[src/rtl/uart_pkg.sv]
// Shared definitions for the UART transmit path: frame FSM states and
// the legal ranges of the framer's parameters.
package uart_pkg;

  typedef enum logic [2:0] {
    IDLE,
    START,
    DATA,
    PARITY,
    STOP
  } tx_state_e;

  localparam int DATA_W_MIN       = 5;
  localparam int DATA_W_MAX       = 9;
  localparam int CLKS_PER_BIT_MIN = 2;
  localparam int STOP_BITS_MIN    = 1;
  localparam int STOP_BITS_MAX    = 2;

endpackage

[src/rtl/uart_baud_tick.sv]
// Bit timer: counts 0..CLKS_PER_BIT-1 and flags the last cycle of each
// serial bit period.
module uart_baud_tick
  import uart_pkg::*;
#(
  parameter int CLKS_PER_BIT = 868
) (
  input  logic clk,
  input  logic rst,
  input  logic clear,
  output logic tick
);

  localparam int CNT_W = $clog2(CLKS_PER_BIT);
  localparam logic [CNT_W-1:0] LAST_COUNT = CNT_W'(CLKS_PER_BIT - 1);

  if (CLKS_PER_BIT < CLKS_PER_BIT_MIN) begin : g_bad_clks_per_bit
    $error("uart_baud_tick: CLKS_PER_BIT must be >= 2");
  end

  logic [CNT_W-1:0] count;

  // Wrap at the bit boundary so the next bit starts counting from zero.
  always_ff @(posedge clk) begin
    if (rst || clear) begin
      count <= '0;
    end else if (count == LAST_COUNT) begin
      count <= '0;
    end else begin
      count <= count + CNT_W'(1);
    end
  end

  assign tick = (count == LAST_COUNT);

endmodule

[src/rtl/uart_tx_framer.sv]
// UART transmit framer: start bit, DATA_W data bits LSB first, optional
// parity and one or two stop bits, with a valid/ready word interface.
module uart_tx_framer
  import uart_pkg::*;
#(
  parameter int DATA_W       = 8,
  parameter int CLKS_PER_BIT = 868,
  parameter int PARITY_EN    = 0,
  parameter int PARITY_ODD   = 0,
  parameter int STOP_BITS    = 1
) (
  input  logic              clk,
  input  logic              rst,
  input  logic              tx_valid,
  input  logic [DATA_W-1:0] tx_data,
  output logic              tx_ready,
  output logic              tx_serial,
  output logic              tx_busy,
  output logic              tx_done
);

  if (DATA_W < DATA_W_MIN || DATA_W > DATA_W_MAX) begin : g_bad_data_w
    $error("uart_tx_framer: DATA_W must be in 5..9");
  end
  if (CLKS_PER_BIT < CLKS_PER_BIT_MIN) begin : g_bad_clks_per_bit
    $error("uart_tx_framer: CLKS_PER_BIT must be >= 2");
  end
  if (PARITY_EN != 0 && PARITY_EN != 1) begin : g_bad_parity_en
    $error("uart_tx_framer: PARITY_EN must be 0 or 1");
  end
  if (PARITY_ODD != 0 && PARITY_ODD != 1) begin : g_bad_parity_odd
    $error("uart_tx_framer: PARITY_ODD must be 0 or 1");
  end
  if (STOP_BITS < STOP_BITS_MIN || STOP_BITS > STOP_BITS_MAX) begin : g_bad_stop_bits
    $error("uart_tx_framer: STOP_BITS must be 1 or 2");
  end

  localparam int IDX_W = $clog2(DATA_W);
  localparam logic [IDX_W-1:0] LAST_DATA_IDX = IDX_W'(DATA_W - 1);
  localparam logic [IDX_W-1:0] LAST_STOP_IDX = IDX_W'(STOP_BITS - 1);
  localparam logic             ODD_FLIP      = (PARITY_ODD != 0);
  localparam logic             HAS_PARITY    = (PARITY_EN != 0);

  tx_state_e         state, state_nxt;
  logic [DATA_W-1:0] shift_reg, shift_nxt;
  logic [IDX_W-1:0]  bit_idx, idx_nxt;
  logic              parity_bit, parity_nxt;
  logic              serial_nxt;
  logic              done_nxt;
  logic              timer_clear;
  logic              tick;

  uart_baud_tick #(
    .CLKS_PER_BIT (CLKS_PER_BIT)
  ) u_baud_tick (
    .clk   (clk),
    .rst   (rst),
    .clear (timer_clear),
    .tick  (tick)
  );

  // The timer is held clear while idle so every frame's start bit gets a
  // full CLKS_PER_BIT period. bit_idx doubles as the stop-bit counter.
  always_comb begin
    state_nxt   = state;
    shift_nxt   = shift_reg;
    idx_nxt     = bit_idx;
    parity_nxt  = parity_bit;
    done_nxt    = 1'b0;
    timer_clear = 1'b0;

    case (state)
      IDLE: begin
        timer_clear = 1'b1;
        if (tx_valid) begin
          shift_nxt  = tx_data;
          parity_nxt = (^tx_data) ^ ODD_FLIP;
          idx_nxt    = '0;
          state_nxt  = START;
        end
      end
      START: begin
        if (tick) begin
          idx_nxt   = '0;
          state_nxt = DATA;
        end
      end
      DATA: begin
        if (tick) begin
          shift_nxt = shift_reg >> 1;
          if (bit_idx == LAST_DATA_IDX) begin
            idx_nxt   = '0;
            state_nxt = HAS_PARITY ? PARITY : STOP;
          end else begin
            idx_nxt = bit_idx + IDX_W'(1);
          end
        end
      end
      PARITY: begin
        if (tick) begin
          idx_nxt   = '0;
          state_nxt = STOP;
        end
      end
      STOP: begin
        if (tick) begin
          if (bit_idx == LAST_STOP_IDX) begin
            idx_nxt   = '0;
            done_nxt  = 1'b1;
            state_nxt = IDLE;
          end else begin
            idx_nxt = bit_idx + IDX_W'(1);
          end
        end
      end
      default: begin
        state_nxt = IDLE;
      end
    endcase

    // The line is registered, so it is derived from where the FSM is going.
    case (state_nxt)
      START:   serial_nxt = 1'b0;
      DATA:    serial_nxt = shift_nxt[0];
      PARITY:  serial_nxt = parity_nxt;
      default: serial_nxt = 1'b1;
    endcase
  end

  always_ff @(posedge clk) begin
    if (rst) begin
      state      <= IDLE;
      shift_reg  <= '0;
      bit_idx    <= '0;
      parity_bit <= 1'b0;
      tx_serial  <= 1'b1;
      tx_done    <= 1'b0;
    end else begin
      state      <= state_nxt;
      shift_reg  <= shift_nxt;
      bit_idx    <= idx_nxt;
      parity_bit <= parity_nxt;
      tx_serial  <= serial_nxt;
      tx_done    <= done_nxt;
    end
  end

  assign tx_ready = (state == IDLE);
  assign tx_busy  = (state != IDLE);

endmodule

[config.mk]
export PLATFORM = asap7
export DESIGN_NAME = uart_tx_framer
export DESIGN_NICKNAME = d
export VERILOG_FILES = /design/src/rtl/uart_pkg.sv /design/src/rtl/uart_baud_tick.sv /design/src/rtl/uart_tx_framer.sv
export SDC_FILE = /design/constraint.sdc
export NUM_CORES = 1
export LEC_CHECK = 0
export ABC_AREA = 0
export BUFFER_PORTS_ARGS = -buffer_cell BUFx2_ASAP7_75t_R
export CORE_AREA = 2.5 2.5 10.6 10.8
export CORNER = WC
export DETAILED_ROUTE_END_ITERATION = 6
export DIE_AREA = 0 0 13.1 13.3
export PLACE_DENSITY = 0.61
export SYNTH_ARGS = -nofsm -noshare
export SYNTH_HDL_FRONTEND = slang
export SYNTH_SLANG_ARGS = --single-unit
export TNS_END_PERCENT = 50
[constraint.sdc]
# times in ps, capacitances in fF
create_clock -name clk -period 534 [get_ports clk]
set_clock_uncertainty 20 [all_clocks]
set_input_delay 53.4 -clock clk [delete_from_list [all_inputs] [get_ports clk]]
set_output_delay 53.4 -clock clk [all_outputs]
set_load 0.5 [all_outputs]
[Word-level counts from Yosys, hierarchy flattened]
Index checks and enable logic that the tools add are counted.
Word-level totals
  flip-flop bits (word level): 27
  input bits: 11
  bits in latches: 0
  bits in read-only memories: 0
  output and inout port bits: 4
  memories: 0
  memory bits (writable): 0
Operators by class
  divide/modulo/power cells: 0
  $mul: 0
  bitwise logic cells: 2
  add/subtract/negate cells: 2
  order comparisons: 0
  equal/unequal tests: 13
  reduce and logical (&&, ||, !) cells: 12
  multiplexer cells: 23
  shifts and indexed selects: 0
Operator list (count)
  3-bit two-way mux: 13
  8-bit two-way mux: 2
  8-bit case mux with 2 select lines: 1
  3-bit case mux with 5 select lines: 1
  3-bit by 2-bit equality test with 1-bit output, second input constant: 4
  3-bit case mux with 4 select lines: 1
  10-bit by 1-bit adder with 10-bit output, second input constant: 1
  10-bit equality test, second input constant: 1
  8-bit parity: 1
  3-bit by 1-bit equality test with 1-bit output, second input constant: 2
  3-bit equality test, second input constant: 2
  3-bit logical NOT: 2
  2-bit inequality test, second input constant: 3
  5-bit AND reduction: 1
  1-bit two-way mux: 4
  4-bit nonzero test: 1
  2-bit OR reduction: 2
  3-bit by 1-bit adder with 3-bit output, second input constant: 1
  1-bit case mux with 3 select lines: 1
  3-bit AND reduction: 1
  3-bit nonzero test: 1
  3-bit OR reduction: 1
  2-bit by 1-bit inequality test with 1-bit output, second input constant: 1
  1-bit NOT: 2
  2 further kinds: 2

[Longest topological paths before layout]
Gate-level depths: netlist (run 1).
  word-level depth: 6
  mapped depth: 8
  depth with buffers taken out: 6

[Modules after synthesis]
A second synthesis (run 1) with hierarchy kept.
Unflattened totals
  cells, all modules: 173
  area, all modules: 23.080 sq um
Modules (own cells, without submodules)
  uart_tx_framer: cells an instance 125, instances 1, sequential area each 4.957 sq um, area an instance 15.863 sq um
  uart_baud_tick: cells an instance 48, instances 1, sequential area each 2.916 sq um, area an instance 7.217 sq um

[Worst setup path before layout (run 1)]
No wires, ideal clock.
  path kind: reg2reg
  from: register u_baud_tick.count[0]
  to: register tx_serial
  data arrival time: 437.3 ps
  data required time: 484.1 ps
  period minus slack after synthesis: 487.2 ps
  path slack: 46.8 ps
  buffers on the path: 1
  cell stages (with the launch flop): 8
  setup time: 29.9 ps
  cells stage by stage: DFFHQNx1 OR3x1 OR3x1 OR5x1 BUFx6f OA21x2 OA211x2 AOI211x1
Between the ends
  cells in the longest elaborated chain, start to end: 5
  elaborated cells between the ends (all ways): 12
RTL lines
  start: declaration: line uart_baud_tick.sv:21  | logic [CNT_W-1:0] count;
  start signal: assignment: line uart_baud_tick.sv:30  | count <= count + CNT_W'(1);
  10-bit equality test (*): line uart_baud_tick.sv:34  | assign tick = (count == LAST_COUNT);
  3-bit two-way mux (on tied branches)
  3-bit case mux with 5 select lines: line uart_tx_framer.sv:72  | case (state)
  3-bit by 2-bit equality test with 1-bit output / 3-bit by 1-bit equality test with 1-bit output (equally long branches): line uart_tx_framer.sv:122  | case (state_nxt)
  1-bit case mux with 3 select lines (*): line uart_tx_framer.sv:122
  end signal: assignment: line uart_tx_framer.sv:143  | tx_serial <= serial_nxt;
  end: declaration: line uart_tx_framer.sv:17  | output logic tx_serial,
Mark *: on every way between the ends. The rest lies on a longest branch, timed or not. The select of a mux whose other input is x is not followed.
A chain may end at the register's enable or synchronous reset.

[Worst setup path in the final report (run 1)]
  from: register u_baud_tick.count[7]
  to: register shift_reg[2]
Between the ends
  cells in the longest elaborated chain, start to end: 3
RTL lines
  10-bit equality test: line uart_baud_tick.sv:34
  2-bit inequality test (no source line)
  3-bit AND reduction (no source line)
  end signal: assignment: line uart_tx_framer.sv:140  | shift_reg <= shift_nxt;
  end: declaration: line uart_tx_framer.sv:45  | logic [DATA_W-1:0] shift_reg, shift_nxt;
No other way between the ends.

==> metrics, run 1 <==
M4 WL 19 µm; GPL Wtd Cong 0.493; Clock Latency Late Sink 77 ps; Starting Density 0.331; DP Cell Count 234; Final setup viols 0; max-slew violations 0; Finished Layout Cells 238; final WL 363 µm; via/cell ratio 5.88; largest net degree at the start of global routing 17; Routed Antenna Nets 0; clk buf depth 2; Fillers 326; Final Hold Vio Count 0; antenna cells 0; vias in the first global route 1,329; initial DRC count 18; flops & latches, synth 27; RSZ-0062 raised after global routing no; Post-Synthesis Cell Area 21.6 µm²; R2R depth 7; crit-path most repeated cell OA21x2; critical path arrival 531 ps; Die ar. 174 µm²; worst-margin pin slew 124 ps; Crit Path Max Fanout 6; final net count 190; via count 1,400; share of cells above drive strength 1 0.376; # port buffers 14; Overall Power 0.0000918 W; Worst EP required 570 ps; I/O Pins 15; Leak 274 nW; CP endpoint kind flop; CP peak stage delay 109 ps; Die Ht 13.3 µm; Sum Neg Setup Slack 0 ps; Worst Hold Path Cells 3; Bufs and invs on worst path 2; Mapped Cells 166; die span in x 13.1 µm; Stages on worst setup path 7; MaxCap Viol Count 0; post-CTS setup buffers 0; Pre-Repair DR Iteration Count 2; Syn Area/Cell 0.130 µm²; synthesized net count 177; Top delay family on crit path simple AND/OR/NAND/NOR gates; CTS tree built; average wire per cell in the routed design 1.53 µm; crit path launch u_baud_tick.count[7]; CTS sink cnt 27; Hold Path Origin tx_data[7]; Clock Root Buffer BUFx2; Async SR Flop Fraction 0; htree depth 1; achievable frequency 2.02 GHz; Top FF cell, synth DFFHQNx1; GRT Util Overall 0.0264; crit path kind flop to flop; placed cell area 23.8 µm²; outcome finished, final reports clean; total gr overflow 0; clock transition at the registers of the reported paths 73 ps; Post-route DRC 0; CTS Buf Count 3; critical path, cell by cell INVx1 -> OR4x1 -> OR5x1 -> BUFx2 -> OA21x2 -> OA21x2 -> NOR2x1; warnings from Yosys 1; fin crit share 0.927; area delta synth->final 12.4%; RR Startpoint u_baud_tick.count[7]; WL M2 164 µm; CTS Hold Buffers Added 0; final instance area 24.2 µm²; worst hold path type input pin to flop; first-pass GRT wire length 612 µm; Core ar. 65.2 µm²; Seq/Total Area, Yosys 0.365; Distinct cells, synth 25; Site Rows 30; fin crit period 495 ps; Final HPWL DP 283 µm; critical path launch point type flop; Peak supply drop 0.000875 V; cell area power density 3780 nW/µm²; Slew headroom 0.613; CTS resizes 0; Final Util 0.372; number of flip-flops in the largest register 10; M3 wire len 159 µm; CP max-delay cell DFFHQNx1
[routing by layer]
metal / part of all wire / global-route usage / up-vias
M4: 0.052 / 0.00768 / 11
M6: 0 / 0 / 0
M3: 0.44 / 0.0451 / 45
M7: 0 / 0 / -
M2: 0.45 / 0.0630 / 755
M1: - / - / 589
M5: 0.055 / 0.0138 / 0
[worst register-to-register path: stages (launching register included)]
cell and delay, ps:
DFFHQNx1 109, INVx1 29, OR4x1 76, OR5x1 103, BUFx2 54, OA21x2 41
OA21x2 27, NOR2x1 15
[placed cells by master, fill, tap and decap left out]
cell type  Yosys  final
BUFx10         0      1
OAI21x1        6      6
NAND2x1       17     17
AOI21x1        3      3
XOR2x2         2      2
INVx1         12     12
NOR3x1         2      2
OA211x2        4      4
AO32x1         1      1
OR3x1          8      8
AND3x1        10     10
AND2x2         8      8
BUFx2          8     20
XNOR2x2        9      9
NOR2x1        12     12
OR2x2          3      3
AND5x1         2      2
AO221x1        1      1
OA21x2        19     19
AOI211x1       2      2
OR5x1          4      4
NAND2x2        1      1
OR4x1          1      1
DFFHQNx1      27     27
AO21x1         3      3
[report_power, final]
| group | total (W) | switching (W) | internal (W) | leakage [nW] |
|---|---|---|---|---|
| Clock | 0.0000251 | 0.0000143 | 0.0000108 | 7.07 |
| Combinational | 0.0000166 | 0.00000731 | 0.00000913 | 196 |
| Sequential | 0.0000500 | 0.00000103 | 0.0000489 | 70.8 |
| Total | 0.0000918 | 0.0000227 | 0.0000688 | 274 |
[layout make-up]
cell class	instances	area (µm²)	area share
multi-input cells	118	12.4	0.513
flip-flops and latches	27	7.87	0.325
well taps	60	1.75	0.0722
repair buffers	17	1.24	0.0511
inverters	12	0.525	0.0216
clock buffers	4	0.423	0.0174
[logic make-up (layout without fill, tap and decap cells)]
kind of cell           after synthesis  after routing  synth area share
AO/OA/AOI/OAI                       39             39             0.201
buffers and inverters               21             33            0.0581
AND/OR/NAND/NOR                     68             68             0.294
XOR/XNOR                            11             11            0.0818
flip-flops                          27             27             0.365
[worst paths after layout]
kind	slack, ps	endpoint
hold reg to reg	79	shift_reg[0]
setup reg to reg	39	shift_reg[2]
hold / removal	10	shift_reg[7]
setup / recovery	39	shift_reg[2]
[per-stage QoR]
stage / hold WS (ps) / worst slack [ps]
after floorplan: 75.0 / 46.8
after global placement: 79.6 / 49.7
after detailed placement: 79.3 / 46.3
after CTS: 8.56 / 39.6
after global routing: 5.26 / 22.6
final: 9.58 / 39.1
[cells in the mapped netlist (3+ instances only)]
cell type / count / share of area
AND2x2: 8 / 0.032
AND3x1: 10 / 0.041
AO21x1: 3 / 0.012
AOI21x1: 3 / 0.016
BUFx2: 8 / 0.027
DFFHQNx1: 27 / 0.37
INVx1: 12 / 0.024
NAND2x1: 17 / 0.069
NOR2x1: 12 / 0.049
OA211x2: 4 / 0.022
OA21x2: 19 / 0.090
OAI21x1: 6 / 0.032
OR2x2: 3 / 0.012
OR3x1: 8 / 0.032
OR5x1: 4 / 0.022
XNOR2x2: 9 / 0.067
(Power assumes the default switching activity.)
==> run 2, diff against run 1 <==
Settings changed: GPL_ROUTABILITY_DRIVEN set to 0, GPL_TIMING_DRIVEN set to 0.
==> run 2 against run 1 <==
  * Cell count rose by 2.5%
  * Via count fell by 0.93%
  * Clock power shrank 20%
  * Setup slack got worse by 21 ps
  * Die area unchanged
  * Maximum frequency down 4.0%
  * Combinational power rose by 2%
  * Non-clock buffer count is 6 higher
  * First-iteration DRC count rose by 56%
  * Critical path depth did not move
  * Critical path type unchanged
==> metrics, run 2 (synthesis gave the netlist of run 1 again) <==
M3 Resource Use GR 0.0408; fin crit share 0.965; largest net degree at the start of global routing 15; Clock Latency Late Sink 78 ps; CP max-delay cell DFFHQNx1; worst hold path type input pin to flop; # port buffers 13; critical path launch point type flop; outcome finished, final reports clean; Starting Density 0.331; most frequent cells in the layout DFFHQNx1, BUFx2, OA21x2; CTS resizes 0; Clock power frac 0.231; Post-route DRC 0; htree depth 1; Die Ht 13.3 µm; CTS Buf Count 3; critical path, cell by cell OR3x1 -> OR3x1 -> OR5x1 -> BUFx6f -> OA21x2 -> OA211x2 -> AOI211x1; Overall Power 0.0000870 W; average wire per cell in the routed design 1.46 µm; initial DRC count 28; first-pass GRT wire length 583 µm; grt M4 use 0.00837; total gr overflow 0; GRT busiest layer M2; P_int 0.0000643 W; CP peak stage delay 114 ps; cell area power density 3530 nW/µm²; CTS tree built; placed cell area 24.3 µm²; MaxCap Viol Count 0; Comb pwr share 0.195; CP endpoint kind flop; GRT Util Overall 0.0256; Routed Antenna Nets 0; Die ar. 174 µm²; via/cell ratio 5.68; Slew headroom 0.699; Clock Root Buffer BUFx2; post-CTS setup buffers 0; Pre-Repair DR Iteration Count 2; Worst EP required 569 ps; Final Util 0.378; Crit Path Max Fanout 9; final net count 196; CTS Hold Buffers Added 1; via count 1,387; Site Rows 30; Final Hold Vio Count 0; I/O Pins 15; RSZ-0062 raised after global routing no; max-slew violations 0; fin crit period 516 ps; fraction of power consumed by sequential logic 0.574; Core ar. 65.2 µm²; M2 Use GR 0.0614; leading cell type in the layout, fill and taps excluded DFFHQNx1; crit-path most repeated cell OR3x1; Fillers 328; critical path arrival 551 ps; number of flip-flops in the largest register 10; Sum Neg Setup Slack 0 ps; CTS sink cnt 27; vias in the first global route 1,268; Final setup viols 0; share of cells above drive strength 1 0.397; crit path kind flop to flop; worst-margin pin slew 96.2 ps; achievable frequency 1.94 GHz; Leak 282 nW; Peak supply drop 0.00103 V; area delta synth->final 14.2%; Psw 0.0000224 W; antenna cells 0; Net Sw Frac 0.257; die span in x 13.1 µm; Final HPWL DP 269 µm; clk buf depth 2; clock transition at the registers of the reported paths 73 ps; final instance area 24.6 µm²; final WL 357 µm
-- run 2: cell count changes in the layout (fill, tap and decap cells not counted) --
cell / delta
BUFx10: -1
BUFx2: +6
BUFx6f: +1
-- run 2: final timing paths --
check	startpoint	end	slack (ps)	cells past startpoint
worst min register to register	shift_reg[0]	shift_reg[0]	80	2
worst max register to register	u_baud_tick.count[5]	tx_serial	18	7
worst max-delay path	u_baud_tick.count[5]	tx_serial	18	7
worst min-delay path	tx_data[7]	shift_reg[7]	12	3
-- run 2: per-stage QoR --
step	setup WS [ps]	instances	hold WS (ps)
3_5_place_dp	27.5	239	81.2
5_1_grt	1.78	244	7.97
6_report	18.5	244	12.4
2_1_floorplan	46.8	166	75.0
3_3_place_gp	29.1	239	80.5
4_1_cts	17.8	244	11.5
-- run 2: metal layers --
metal / wire [µm] / up-vias / part of all wire
M1: - / 601 / -
M6: 0 / 0 / 0
M3: 145 / 37 / 0.41
M5: 25 / 0 / 0.070
M4: 22 / 12 / 0.062
M2: 164 / 737 / 0.46
M7: 0 / - / 0
-- run 2: critical path, delay by kind of cell (launching register included) --
family	cells	cell delay (ps)
simple gates	3	203
compound gates	3	116
flops	1	114
buf+inv	1	38
-- run 2: final cells by class --
cell class              count  area [µm²]  share of cell area
plain buffers               9       0.729              0.0296
clock buffers               4       0.292              0.0118
multi-input cells         118        12.4               0.505
repair buffers             14        1.02              0.0414
well taps                  60        1.75              0.0710
flip-flops and latches     27        7.87               0.320
inverters                  12       0.525              0.0213
-- run 2: power by group through the flow --
stage | sequential [W] | clock (W) | combinational (W)
final | 0.0000500 | 0.0000201 | 0.0000170
after global routing | 0.0000501 | 0.0000218 | 0.0000179
after CTS | 0.0000500 | 0.0000201 | 0.0000171
after detailed placement | 0.0000519 | 0 | 0.0000169
after global placement | 0.0000519 | 0 | 0.0000169
after floorplan | 0.0000518 | 0 | 0.0000140
==> run 3, diff against run 2 <==
Settings changed: CORE_AREA 2.5 2.5 10.6 10.8 to 2.5 2.5 11.6 10, DIE_AREA 0 0 13.1 13.3 to 0 0 14.1 12.5, PLACE_DENSITY 0.61 to 0.6.
==> run 3 against run 2 <==
  * Maximum frequency hardly changed
  * Critical path depth is the same
  * Sequential power barely moved
  * Total power up 5.7%
  * Wire length fell by 2.0%
  * Setup slack lost 0.18 ps
  * Register-to-register slack barely moved
  * Combinational power up 2%
  * Via count up 1.5%
  * Core utilization down 0.061 points
  * First-iteration DRC count decreased by 29%
  * Clock power grew 22%
  * Largest power group unchanged
==> metrics, run 3 (synthesis gave the netlist of run 1 again) <==
leading cell type in the layout, fill and taps excluded BUFx2; CTS resizes 0; final WL 350 µm; clock transition at the registers of the reported paths 71 ps; Core ar. 65.7 µm²; MaxCap Viol Count 0; area occupied by multi-input gates 12.4 µm²; area delta synth->final 15.0%; critical path arrival 551 ps; critical path, cell by cell OR3x1 -> OR3x1 -> OR5x1 -> BUFx6f -> OA21x2 -> OA211x2 -> AOI211x1; Peak supply drop 0.000967 V; cell area power density 3710 nW/µm²; via/cell ratio 5.84; worst-margin pin slew 95.1 ps; number of flip-flops in the largest register 10; Post-route DRC 0; CP peak stage delay 113 ps; Routed Antenna Nets 0; Bufs and invs on worst path 1; Worst EP required 569 ps; Slew headroom 0.703; first-pass GRT wire length 567 µm; register cell area after layout 7.87 µm²; Net Sw Frac 0.243; achievable frequency 1.94 GHz; outcome finished, final reports clean; P_int 0.0000693 W; Sum Neg Setup Slack 0 ps; Psw 0.0000223 W; total gr overflow 0; Comb pwr share 0.189; Final Hold Vio Count 0; DP Cell Count 233; most frequent cells in the layout BUFx2, DFFHQNx1, OA21x2; GRT Util Overall 0.0244; fraction of power consumed by sequential logic 0.543; Die Ht 12.5 µm; worst setup slack after placement 28.2 ps; Pre-Repair DR Iteration Count 4; htree depth 1; Starting Density 0.328; share of cells above drive strength 1 0.406; Clock Latency Late Sink 77 ps; CTS tree built; CTS sink cnt 27; via count 1,408; max-slew violations 0; Clock power frac 0.267; antenna cells 0; Die ar. 176 µm²; final net count 199; vias in the first global route 1,255; worst hold path type input pin to flop; Final setup viols 0; setup ws final 18.3 ps; I/O Pins 15; average wire per cell in the routed design 1.45 µm; Overall Power 0.0000920 W; # port buffers 13; fin crit share 0.966; Final HPWL DP 273 µm; CP max-delay cell DFFHQNx1; Crit Path Max Fanout 9; RSZ-0062 raised after global routing no; Leak 289 nW; Fillers 324; Site Rows 27; initial DRC count 20; die span in x 14.1 µm; crit-path most repeated cell OR3x1; clk buf depth 2; Clock Root Buffer BUFx2; Finished Layout Cells 241; CP endpoint kind flop; CTS Buf Count 3; critical path launch point type flop; Top delay family on crit path simple AND/OR/NAND/NOR gates; fin crit period 516 ps; crit path kind flop to flop; largest net degree at the start of global routing 16
## run 3: worst paths after layout
check	from	to	slack, ps	cells after the start
worst min-delay path	tx_data[7]	shift_reg[7]	11	3
worst min register to register	shift_reg[4]	shift_reg[4]	80	2
worst max register to register	u_baud_tick.count[5]	tx_serial	18	7
worst max-delay path	u_baud_tick.count[5]	tx_serial	18	7
## run 3: final cells by class
type / instances / share of cell area
timing repair buffer: 17 / 0.0500
clock buffer: 4 / 0.0170
multi-input combinational: 118 / 0.501
inverter: 12 / 0.0212
buffer: 9 / 0.0294
tap: 54 / 0.0635
sequential: 27 / 0.317
## run 3: metrics by stage
stage | utilization | hold slack, ps | area [µm²]
2_1_floorplan | - | 75.0 | 21.6
3_3_place_gp | 0.366 | 80.7 | 24.1
3_5_place_dp | 0.366 | 80.7 | 24.1
4_1_cts | 0.374 | 8.83 | 24.6
5_1_grt | 0.377 | 5.80 | 24.8
6_report | 0.377 | 10.8 | 24.8
## run 3: power groups by stage
stage                     registers, W  clock network [W]  logic (W)
after floorplan              0.0000518                  0  0.0000140
after global placement       0.0000519                  0  0.0000170
after detailed placement     0.0000519                  0  0.0000170
after CTS                    0.0000500          0.0000251  0.0000171
after global routing         0.0000501          0.0000261  0.0000183
final                        0.0000499          0.0000246  0.0000174
## run 3: repair_timing
action | 4_1_cts | 5_1_grt
hold buffers | 1 | 0
setup endpoints to repair | 0 | 1
setup buffers | 0 | 3
hold endpoints to repair | 1 | 0
## run 3: tightest hold or removal path: stages
cell and delay [ps]:
BUFx2 26, AO32x1 34, AND2x2 28
## run 3: routing by layer
layer / vias up / share of wire / wire (µm) / track usage
M1: 607 / - / - / -
M2: 731 / 0.47 / 164 / 0.0590
M3: 57 / 0.41 / 145 / 0.0394
M4: 13 / 0.040 / 14 / 0.00656
M5: 0 / 0.071 / 25 / 0.0150
M6: 0 / 0 / 0 / 0
M7: - / 0 / 0 / 0
